`config.mk`:
```
export PLATFORM = asap7
export DESIGN_NAME = mips_muldiv_flat
export DESIGN_NICKNAME = d
export VERILOG_FILES = /design/src/rtl/mips_pkg.sv /design/src/rtl/mips_muldiv_if.sv /design/src/rtl/muldiv_negate.sv /design/src/rtl/mips_muldiv.sv /design/src/flat_wrapper.sv
export SDC_FILE = /design/constraint.sdc
export NUM_CORES = 1
export LEC_CHECK = 0
export BUFFER_PORTS_ARGS = -buffer_cell BUFx3_ASAP7_75t_R
export CAP_MARGIN = 20
export CELL_PAD_IN_SITES_DETAIL_PLACEMENT = 0
export CELL_PAD_IN_SITES_GLOBAL_PLACEMENT = 1
export CORE_MARGIN = 1.5
export CORE_UTILIZATION = 43
export CORNER = WC
export CTS_BUF_LIST = BUFx16f_ASAP7_75t_R
export DETAILED_ROUTE_END_ITERATION = 7
export HOLD_SLACK_MARGIN = 3.0
export PLACE_DENSITY = 0.81
export RECOVER_POWER = 50
export SETUP_SLACK_MARGIN = 5.0
export SYNTH_ARGS = -nofsm -noshare
export SYNTH_HDL_FRONTEND = slang
export SYNTH_HIERARCHICAL = 1
export SYNTH_MINIMUM_KEEP_SIZE = 0
export SYNTH_SLANG_ARGS = --single-unit
```
`constraint.sdc`:
```
# times in ps, capacitances in fF
create_clock -name clk -period 900 [get_ports clk]
set_clock_uncertainty 10 [all_clocks]
set_input_delay 90 -clock clk [delete_from_list [all_inputs] [get_ports clk]]
set_output_delay 90 -clock clk [all_outputs]
set_load 2 [all_outputs]
```
`src/rtl/mips_pkg.sv`:
```
// Shared op codes and FSM states for the iterative multiply/divide unit.
// No timing of its own; the busy/done handshake lives in mips_muldiv.
package mips_pkg;

    localparam logic [2:0] OP_MULT  = 3'b000;
    localparam logic [2:0] OP_MULTU = 3'b001;
    localparam logic [2:0] OP_DIV   = 3'b010;
    localparam logic [2:0] OP_DIVU  = 3'b011;
    localparam logic [2:0] OP_MTHI  = 3'b100;
    localparam logic [2:0] OP_MTLO  = 3'b101;

    typedef enum logic [1:0] {
        S_IDLE = 2'd0,
        S_CALC = 2'd1,
        S_FIX  = 2'd2
    } state_e;

endpackage

```
`src/rtl/mips_muldiv_if.sv`:
```
// Decode-stage request and HI/LO result bundle for mips_muldiv.
// Requests are accepted only while busy is low; done is a one-cycle pulse.
interface mips_muldiv_if #(
    parameter int WIDTH = 32
);
    logic             start;
    logic [2:0]       op;
    logic [WIDTH-1:0] a;
    logic [WIDTH-1:0] b;
    logic             flush;
    logic             busy;
    logic             done;
    logic [WIDTH-1:0] hi;
    logic [WIDTH-1:0] lo;

    modport master (
        output start, op, a, b, flush,
        input  busy, done, hi, lo
    );

    modport slave (
        input  start, op, a, b, flush,
        output busy, done, hi, lo
    );
endinterface

```
`src/rtl/muldiv_negate.sv`:
```
// Conditional two's-complement negate, used for operand magnitudes and result sign fix.
// Purely combinational; no handshake.
module muldiv_negate #(
    parameter int WIDTH = 32
) (
    input  logic [WIDTH-1:0] in_i,
    input  logic             neg_i,
    output logic [WIDTH-1:0] out_o
);

    assign out_o = neg_i ? (~in_i + WIDTH'(1)) : in_i;

endmodule

```
`src/rtl/mips_muldiv.sv`:
```
// Iterative radix-2 multiply / restoring divide with HI/LO; WIDTH+1 cycles busy, done pulse after.
// start is ignored while busy; flush squashes the operation in flight without touching HI/LO.
module mips_muldiv
    import mips_pkg::*;
#(
    parameter int WIDTH = 32
) (
    input  logic        clk,
    input  logic        reset,
    mips_muldiv_if.slave bus
);

    localparam int CNT_W = $clog2(WIDTH) + 1;
    localparam logic [CNT_W-1:0] CNT_LAST = CNT_W'(WIDTH - 1);

    state_e               state_q, state_d;
    logic [CNT_W-1:0]     cnt_q, cnt_d;
    logic [2*WIDTH-1:0]   acc_q, acc_d;
    logic [WIDTH-1:0]     opr_q, opr_d;
    logic                 is_mul_q, is_mul_d;
    logic                 negp_q, negp_d;
    logic                 negr_q, negr_d;
    logic                 divz_q, divz_d;
    logic [WIDTH-1:0]     hi_q, hi_d;
    logic [WIDTH-1:0]     lo_q, lo_d;
    logic                 done_q, done_d;

    logic                 sign_op;
    logic [WIDTH-1:0]     abs_a, abs_b;
    logic [2*WIDTH-1:0]   prod_fix;
    logic [WIDTH-1:0]     quo_fix, rem_fix;

    assign sign_op = (bus.op == OP_MULT) || (bus.op == OP_DIV);

    muldiv_negate #(.WIDTH(WIDTH)) u_abs_a (
        .in_i  (bus.a),
        .neg_i (sign_op & bus.a[WIDTH-1]),
        .out_o (abs_a)
    );

    muldiv_negate #(.WIDTH(WIDTH)) u_abs_b (
        .in_i  (bus.b),
        .neg_i (sign_op & bus.b[WIDTH-1]),
        .out_o (abs_b)
    );

    muldiv_negate #(.WIDTH(2*WIDTH)) u_fix_prod (
        .in_i  (acc_q),
        .neg_i (negp_q),
        .out_o (prod_fix)
    );

    // Division by zero keeps the all-ones quotient regardless of operand signs.
    muldiv_negate #(.WIDTH(WIDTH)) u_fix_quo (
        .in_i  (acc_q[WIDTH-1:0]),
        .neg_i (negp_q & ~divz_q),
        .out_o (quo_fix)
    );

    muldiv_negate #(.WIDTH(WIDTH)) u_fix_rem (
        .in_i  (acc_q[2*WIDTH-1:WIDTH]),
        .neg_i (negr_q),
        .out_o (rem_fix)
    );

    // Multiply: acc = {partial product, remaining multiplier bits}, shifted right each cycle.
    logic [WIDTH:0]       mul_sum;
    logic [2*WIDTH-1:0]   mul_next;
    assign mul_sum  = {1'b0, acc_q[2*WIDTH-1:WIDTH]} + {1'b0, (acc_q[0] ? opr_q : {WIDTH{1'b0}})};
    assign mul_next = {mul_sum, acc_q[WIDTH-1:1]};

    // Divide: acc = {remainder, dividend/quotient}; the extra bit of div_part holds the borrow.
    logic [WIDTH:0]       div_part, div_diff;
    logic                 qbit;
    logic [WIDTH-1:0]     rem_new;
    logic [2*WIDTH-1:0]   div_next;
    assign div_part = {acc_q[2*WIDTH-1:WIDTH], acc_q[WIDTH-1]};
    assign div_diff = div_part - {1'b0, opr_q};
    assign qbit     = ~div_diff[WIDTH];
    assign rem_new  = qbit ? div_diff[WIDTH-1:0] : div_part[WIDTH-1:0];
    assign div_next = {rem_new, acc_q[WIDTH-2:0], qbit};

    always_comb begin
        state_d  = state_q;
        cnt_d    = cnt_q;
        acc_d    = acc_q;
        opr_d    = opr_q;
        is_mul_d = is_mul_q;
        negp_d   = negp_q;
        negr_d   = negr_q;
        divz_d   = divz_q;
        hi_d     = hi_q;
        lo_d     = lo_q;
        done_d   = 1'b0;

        case (state_q)
            S_IDLE: begin
                if (bus.start && !bus.flush) begin
                    case (bus.op)
                        OP_MULT, OP_MULTU: begin
                            state_d  = S_CALC;
                            cnt_d    = '0;
                            acc_d    = {{WIDTH{1'b0}}, abs_b};
                            opr_d    = abs_a;
                            is_mul_d = 1'b1;
                            negp_d   = sign_op & (bus.a[WIDTH-1] ^ bus.b[WIDTH-1]);
                            negr_d   = sign_op & bus.a[WIDTH-1];
                            divz_d   = 1'b0;
                        end
                        OP_DIV, OP_DIVU: begin
                            state_d  = S_CALC;
                            cnt_d    = '0;
                            acc_d    = {{WIDTH{1'b0}}, abs_a};
                            opr_d    = abs_b;
                            is_mul_d = 1'b0;
                            negp_d   = sign_op & (bus.a[WIDTH-1] ^ bus.b[WIDTH-1]);
                            negr_d   = sign_op & bus.a[WIDTH-1];
                            divz_d   = (bus.b == '0);
                        end
                        OP_MTHI: begin
                            hi_d   = bus.a;
                            done_d = 1'b1;
                        end
                        OP_MTLO: begin
                            lo_d   = bus.a;
                            done_d = 1'b1;
                        end
                        default: ;
                    endcase
                end
            end
            S_CALC: begin
                if (bus.flush) begin
                    state_d = S_IDLE;
                end else begin
                    acc_d = is_mul_q ? mul_next : div_next;
                    cnt_d = cnt_q + CNT_W'(1);
                    if (cnt_q == CNT_LAST) begin
                        state_d = S_FIX;
                    end
                end
            end
            S_FIX: begin
                state_d = S_IDLE;
                if (!bus.flush) begin
                    done_d = 1'b1;
                    if (is_mul_q) begin
                        hi_d = prod_fix[2*WIDTH-1:WIDTH];
                        lo_d = prod_fix[WIDTH-1:0];
                    end else begin
                        hi_d = rem_fix;
                        lo_d = quo_fix;
                    end
                end
            end
            default: state_d = S_IDLE;
        endcase
    end

    always_ff @(posedge clk) begin
        if (!reset) begin
            state_q  <= S_IDLE;
            cnt_q    <= '0;
            acc_q    <= '0;
            opr_q    <= '0;
            is_mul_q <= 1'b0;
            negp_q   <= 1'b0;
            negr_q   <= 1'b0;
            divz_q   <= 1'b0;
            hi_q     <= '0;
            lo_q     <= '0;
            done_q   <= 1'b0;
        end else begin
            state_q  <= state_d;
            cnt_q    <= cnt_d;
            acc_q    <= acc_d;
            opr_q    <= opr_d;
            is_mul_q <= is_mul_d;
            negp_q   <= negp_d;
            negr_q   <= negr_d;
            divz_q   <= divz_d;
            hi_q     <= hi_d;
            lo_q     <= lo_d;
            done_q   <= done_d;
        end
    end

    assign bus.busy = (state_q != S_IDLE);
    assign bus.done = done_q;
    assign bus.hi   = hi_q;
    assign bus.lo   = lo_q;

endmodule

```
`src/flat_wrapper.sv`:
```
// flat-port wrapper written by rule: the top's interface ports become plain ports
module mips_muldiv_flat import mips_pkg::*;
#(
    parameter int WIDTH = 32
)
  (clk, reset, bus_start, bus_op, bus_a, bus_b, bus_flush, bus_busy, bus_done, bus_hi, bus_lo);
  mips_muldiv_if #(.WIDTH(WIDTH)) bus_i ();
  input  logic clk;
  input  logic reset;
  input wire logic [$bits(bus_i.start)-1:0] bus_start;
  input wire logic [$bits(bus_i.op)-1:0] bus_op;
  input wire logic [$bits(bus_i.a)-1:0] bus_a;
  input wire logic [$bits(bus_i.b)-1:0] bus_b;
  input wire logic [$bits(bus_i.flush)-1:0] bus_flush;
  output wire logic [$bits(bus_i.busy)-1:0] bus_busy;
  output wire logic [$bits(bus_i.done)-1:0] bus_done;
  output wire logic [$bits(bus_i.hi)-1:0] bus_hi;
  output wire logic [$bits(bus_i.lo)-1:0] bus_lo;
  assign bus_i.start = bus_start;
  assign bus_i.op = bus_op;
  assign bus_i.a = bus_a;
  assign bus_i.b = bus_b;
  assign bus_i.flush = bus_flush;
  assign bus_busy = bus_i.busy;
  assign bus_done = bus_i.done;
  assign bus_hi = bus_i.hi;
  assign bus_lo = bus_i.lo;
  mips_muldiv #(.WIDTH(WIDTH)) u_core (.clk(clk), .reset(reset), .bus(bus_i));
endmodule
```
# [Word-level counts from Yosys, hierarchy flattened]
# Index checks and enable logic that the tools add are counted.
[word_totals] regBits=173 input_bits=71 wordCells=106
[classes] add_sub_neg=8 eq_ne=16 mux=38 bitwise_logic=12 n_reduce_logical=21
[op_table] cell="2-to-1 mux 32 bit" n=14
[op_table] cell="2-to-1 mux 64 bit" n=4
[op_table] cell="one-hot mux 64 bit (2 select lines)" n=2
[op_table] cell="one-hot mux 32 bit (2 select lines)" n=3
[op_table] cell="adder 32 x 1 -> 32 bit, second input constant" n=4
[op_table] cell="NOT 32 bit" n=4
[op_table] cell="adder 64 x 1 -> 64 bit, second input constant" n=1
[op_table] cell="NOT 64 bit" n=1
[op_table] cell="adder 32 x 32 -> 33 bit" n=1
[op_table] cell="subtractor 33 x 32 -> 33 bit" n=1
[op_table] cell="logical NOT 32 bit" n=1
[op_table] cell="2-to-1 mux 6 bit" n=3
[op_table] cell="AND reduction 4 bit" n=4
[op_table] cell="one-hot mux 6 bit (2 select lines)" n=1
[op_table] cell="!= test 2 bit, second input constant" n=5
[op_table] cell="AND reduction 3 bit" n=3
[op_table] cell="2-to-1 mux 2 bit" n=4
[op_table] cell="nonzero test 2 bit" n=4
[op_table] cell="adder 6 x 1 -> 6 bit, second input constant" n=1
[op_table] cell="equality test 3 x 2 -> 1 bit, second input constant" n=2
[op_table] cell="equality test 3 bit, second input constant" n=2
[op_table] cell="equality test 6 x 5 -> 1 bit, second input constant" n=1
[op_table] cell="one-hot mux 1 bit (2 select lines)" n=3
[op_table] cell="OR reduction 2 bit" n=3
[op_table] cell="17 further kinds" n=23

# [Logic depth before layout (Yosys ltp)]
[logic_depth] word_depth=7 mapped_depth=19 mapped_depth_nobuf=13

# [Hierarchy]
# The synthesis kept the hierarchy.
[by_module_without_submodules] mod="mips_muldiv" instances=1 cells_each=2271 area_each_um2=250.134
[by_module_without_submodules] mod="muldiv_negate at u_core.u_abs_a ..." instances=4 cells_each=108 area_each_um2=13.195
[by_module_without_submodules] mod="muldiv_negate at u_core.u_fix_prod" instances=1 cells_each=242 area_each_um2=28.183

# [Worst setup path after synthesis]
# No wires, ideal clock.
[synth_path] path_type="register to register" startpoint="reg u_core.acc_q[0]" endpoint="reg u_core.acc_q[59]" setup_ps=8.5 arrival_time_ps=973.7 required_time_ps=881.5 setup_slack_ps=-92.1 stages_incl_launch_ff=20 path_buffers=6 period_less_slack_ps=992.1 cell_sequence="DFFHQNx1 > BUFx2 > BUFx2 > BUFx2 > BUFx2 > BUFx2 > OR3x1 > FAx1 > INVx1 > OA21x2 > OR3x1 > AO33x2 > AO21x1 > AO21x1 > OA21x2 > OAI21x1 > XOR2x2 > OR2x2 > AO32x1 > BUFx2"
[synth_between] elab_chain_len=5
[synth_rtl] item="start, declared" line="mips_muldiv.sv:18" text="logic [2*WIDTH-1:0] acc_q, acc_d;"
[synth_rtl] item="start signal, assigned" line="mips_muldiv.sv:164" text="acc_q <= '0;"
[synth_rtl] item="start signal, assigned" line="mips_muldiv.sv:176" text="acc_q <= acc_d;"
[synth_rtl] item="2-to-1 mux 32 bit" line="mips_muldiv.sv:69" text="assign mul_sum = {1'b0, acc_q[2*WIDTH-1:WIDTH]} + {1'b0, (acc_q[0] ? opr_q : {WIDTH{1'b0}})};"
[synth_rtl] item="adder 32 x 32 -> 33 bit" line="mips_muldiv.sv:69"
[synth_rtl] item="2-to-1 mux 64 bit" line="mips_muldiv.sv:136" text="acc_d = is_mul_q ? mul_next : div_next;"
[synth_rtl] item="2-to-1 mux 64 bit" line="mips_muldiv.sv:133" text="if (bus.flush) begin"
[synth_rtl] item="one-hot mux 64 bit (2 select lines)" line="mips_muldiv.sv:96" text="case (state_q)"
# Every way passes these cells. The select of a mux whose other input is x is not followed.
# A chain may end at the register's enable or synchronous reset.

# [Worst setup path after layout]
[layout_path] startpoint="reg u_core.state_q[1]" endpoint="reg u_core.acc_q[61]"
[layout_between] elab_chain_len=3
[layout_rtl] item="start, declared" line="mips_muldiv.sv:16" text="state_e state_q, state_d;"
[layout_rtl] item="start signal, assigned" line="mips_muldiv.sv:174" text="state_q <= state_d;"
[layout_rtl] item="equality test 2 x 1 -> 1 bit or logical NOT 2 bit (tied branches)" line="mips_muldiv.sv:96"
[layout_rtl] item="!= test 2 bit (no source line), or another cell as far along"
[layout_rtl] item="AND reduction 4 bit (no source line)"
# Parallel ways exist; a longest one is shown, timed or not.

==> flow_summary.json <==
{
  "outcome": "complete, but fails checks",
  "violations": "max-slew violations",
  "final_antenna_net_count": 0,
  "rows": 102,
  "path_cells": "INVx1, OR5x1, BUFx2, BUFx2, AO32x1, OA21x2",
  "slew_headroom": -0.1239,
  "synthCells": 2945,
  "dp_hpwl_mm": 7.470,
  "drive_above_1_share": 0.4836,
  "drv_slew": 60,
  "yosys-top-cells-count": "351 x AO21x1, 310 x BUFx2, 236 x OA21x2, 203 x AND2x2, 187 x NAND2x1",
  "slowest_delay_ps": 179,
  "synth-simple-area-share": 0.2687,
  "internal_power_mw": 0.4393,
  "async_flop_share": 0,
  "sequentialPowerShare": 0.296,
  "synth_comb_area_leader": "compound AO/OA/AOI/OAI gates",
  "diodes": 0,
  "vias_per_cell": 8.995,
  "netlist.area_leader.share": 0.1524,
  "synth_ff_type": "DFFHQNx1",
  "switching_share": 0.3314,
  "synthAdderAreaFrac": 0.01748,
  "cts.path.max_buffers": 2,
  "postCtsHoldBufs": 0,
  "start_kind": "register",
  "p_leak_nw": 4977,
  "start_util": 0.4340,
  "use_m4": 0.04223,
  "crit_fanout": 59,
  "synth_compound_area_frac": 0.2955,
  "track_usage": 0.1209,
  "use_m3": 0.2388,
  "worst_slew_pin_slew_ps": 359.6,
  "first_pass_iters": 4,
  "grt.overflow.total": 0,
  "yosysMostFrequentCell": "AO21x1",
  "dieHeight_um": 30.75,
  "synth_warnings": 38,
  "first_iter_violations": 717,
  "synthTopCellsByArea": "DFFHQNx1 15%, AO21x1 9.3%, XNOR2x2 8.0%",
  "cts_tree": "built",
  "grt_max_degree": 93,
  "dieArea_um2": 945.4,
  "clock-sinks": 173,
  "hold_viol": 0,
  "synth_cell_types": 51,
  "pwr-share-comb": 0.378,
  "gp_congestion": 0.6468,
  "critPathCaptureType": "register",
  "fillers": 3937,
  "synthXorXnorAreaFrac": 0.1596,
  "grt.busiest_layer": "M2",
  "cts_max_level": 4,
  "clk_pin_slew_ps": 20,
  "m2_usage": 0.2840,
  "syn_avg_cell_area_um2": 0.1124,
  "final_cell_count_no_fill": 3083,
  "cp_slowest_cell": "BUFx2",
  "totalWireLength_mm": 9.809,
  "ys_seq_area_frac": 0.1524,
  "setup_tns_ps": 0,
  "grt_pass1_wl_mm": 14.19,
  "crit_type": "register to register",
  "io_buffer_count": 136,
  "cts_setup_buffers": 0,
  "post-route-period-util": 0.9032,
  "peakVddDrop_v": 0.002494,
  "cts_buffers": 17,
  "synth_area_leader_cell": "DFFHQNx1",
  "min_path_type": "input port to register",
  "min_period_ps": 812.9,
  "io_pins": 137,
  "syn_nets": 3018,
  "insertion_delay_ps": 91,
  "clock_power_share": 0.326,
  "nets": 2887,
  "maxCapViolations": 0,
  "required_ps": 955,
  "die_w_um": 30.75,
  "rsz0062_at_grt": "false",
  "ys_seq_elements": 173,
  "drc": 0,
  "path_common_cell": "BUFx2",
  "cts_resized": 0,
  "clockRootBuffer": "BUFx16f",
  "area_delta_synth_final_pct": 1.304,
  "power_density_mw_per_mm2": 1981,
  "critical_path_arrival_ps": 868,
  "wl_per_cell_um": 3.182,
  "coreArea_um2": 762.9,
  "switchingPower_mw": 0.2202,
  "dp_cells": 3051,
  "syn_area_um2": 331.1,
  "grt_pass1_vias": 23620,
  "setup_viol": 0,
  "vias": 27730,
  "max_freq_ghz": 1.230
}
## layer usage
| layer | share of wire | routed length [um] | vias to the layer above |
|---|---|---|---|
| M7 | 0 | 0 | - |
| M6 | 0.00010 | 1 | 0 |
| M5 | 0.023 | 223 | 4 |
| M4 | 0.13 | 1307 | 243 |
| M3 | 0.48 | 4687 | 2276 |
| M2 | 0.37 | 3589 | 15220 |
| M1 | - | - | 9987 |
## critical path: cells and delay by family, from the launching register on
kind	cells	cell delay [ps]
buf+inv	3	474
flops	1	106
compound gates	2	99
simple gates	1	83
## state kept, by name, indices dropped and copies added (netlist names)
| name | flops |
|---|---|
| u_core/acc_q | 64 |
| u_core/negp_q | 1 |
| u_core/cnt_q | 6 |
| u_core/opr_q | 32 |
| u_core/bus.hi | 32 |
| u_core/bus.lo | 32 |
| u_core/is_mul_q | 1 |
| u_core/bus.done | 1 |
| u_core/state_q | 2 |
| u_core/divz_q | 1 |
| u_core/negr_q | 1 |
## path summary, 6_finish.rpt
check | start | to | slack, ps | cells after the start
worst max-delay path | u_core/state_q[1] | u_core/acc_q[61] | 87 | 6
worst min-delay path | bus_b[22] | u_core/divz_q | 68 | 4
worst max register to register | u_core/state_q[1] | u_core/acc_q[61] | 87 | 6
worst min register to register | u_core/cnt_q[5] | u_core/state_q[1] | 79 | 1
## area by class of cell
cell class                      instances  area [um2]  area share
Timing Repair Buffer                  200       16.04     0.04782
Multi-Input combinational cell       2249       245.5      0.7318
Tap cell                              256       7.465     0.02226
Clock inverter                         11       1.094    0.003260
Inverter                              173       8.106     0.02417
Sequential cell                       173       50.52      0.1506
Clock buffer                           21       6.736     0.02008
## logic make-up after synthesis
group | count (synthesis)
AO/OA/AOI/OAI | 914
XOR/XNOR | 327
adder cells (fa/ha/maj) | 43
buffers and inverters | 523
flip-flops | 173
AND/OR/NAND/NOR | 965
## per-stage QoR
step	hold slack [ps]	utilization	cell area (um2)	worst slack, ps	power, mW
6_report	67.98	0.4396	335.4	87.13	0.6645
5_1_grt	67.62	0.4396	335.4	57.30	0.6779
4_1_cts	55.36	0.4411	336.5	111.9	0.6616
3_5_place_dp	80.71	0.4308	328.7	122.4	0.4491
3_3_place_gp	80.32	0.4308	328.7	131.3	0.4480
2_1_floorplan	75.71	-	331.4	5.862	0.4138
## cell usage in the layout (no fill, tap or decap), drive strengths merged, types with 2 or more instances in the layout
cell type / n
AOI211: 5
AND4: 19
AND2: 206
FA: 2
AO21: 351
INV: 183
OR2: 89
AO31: 3
DFFHQN: 173
AO33: 2
OA22: 3
NAND2: 187
AO22: 8
OA21: 236
AND3: 138
OAI21: 29
OR4: 128
AOI221: 2
AO32: 36
MAJ: 41
NAND3: 4
AOI21: 16
AO221: 19
XOR2: 156
OAI22: 4
AND5: 2
BUF: 221
OA31: 28
XNOR2: 171
OR3: 94
NOR2: 52
OR5: 45
OA211: 168
## power groups by stage
stage	combinational [mW]	clock (mW)	sequential, mW
after floorplan	0.217	0	0.196
after global placement	0.246	0	0.202
after detailed placement	0.247	0	0.202
after CTS	0.248	0.217	0.197
after global routing	0.258	0.223	0.197
final	0.251	0.217	0.197
(Power assumes the default switching activity.)
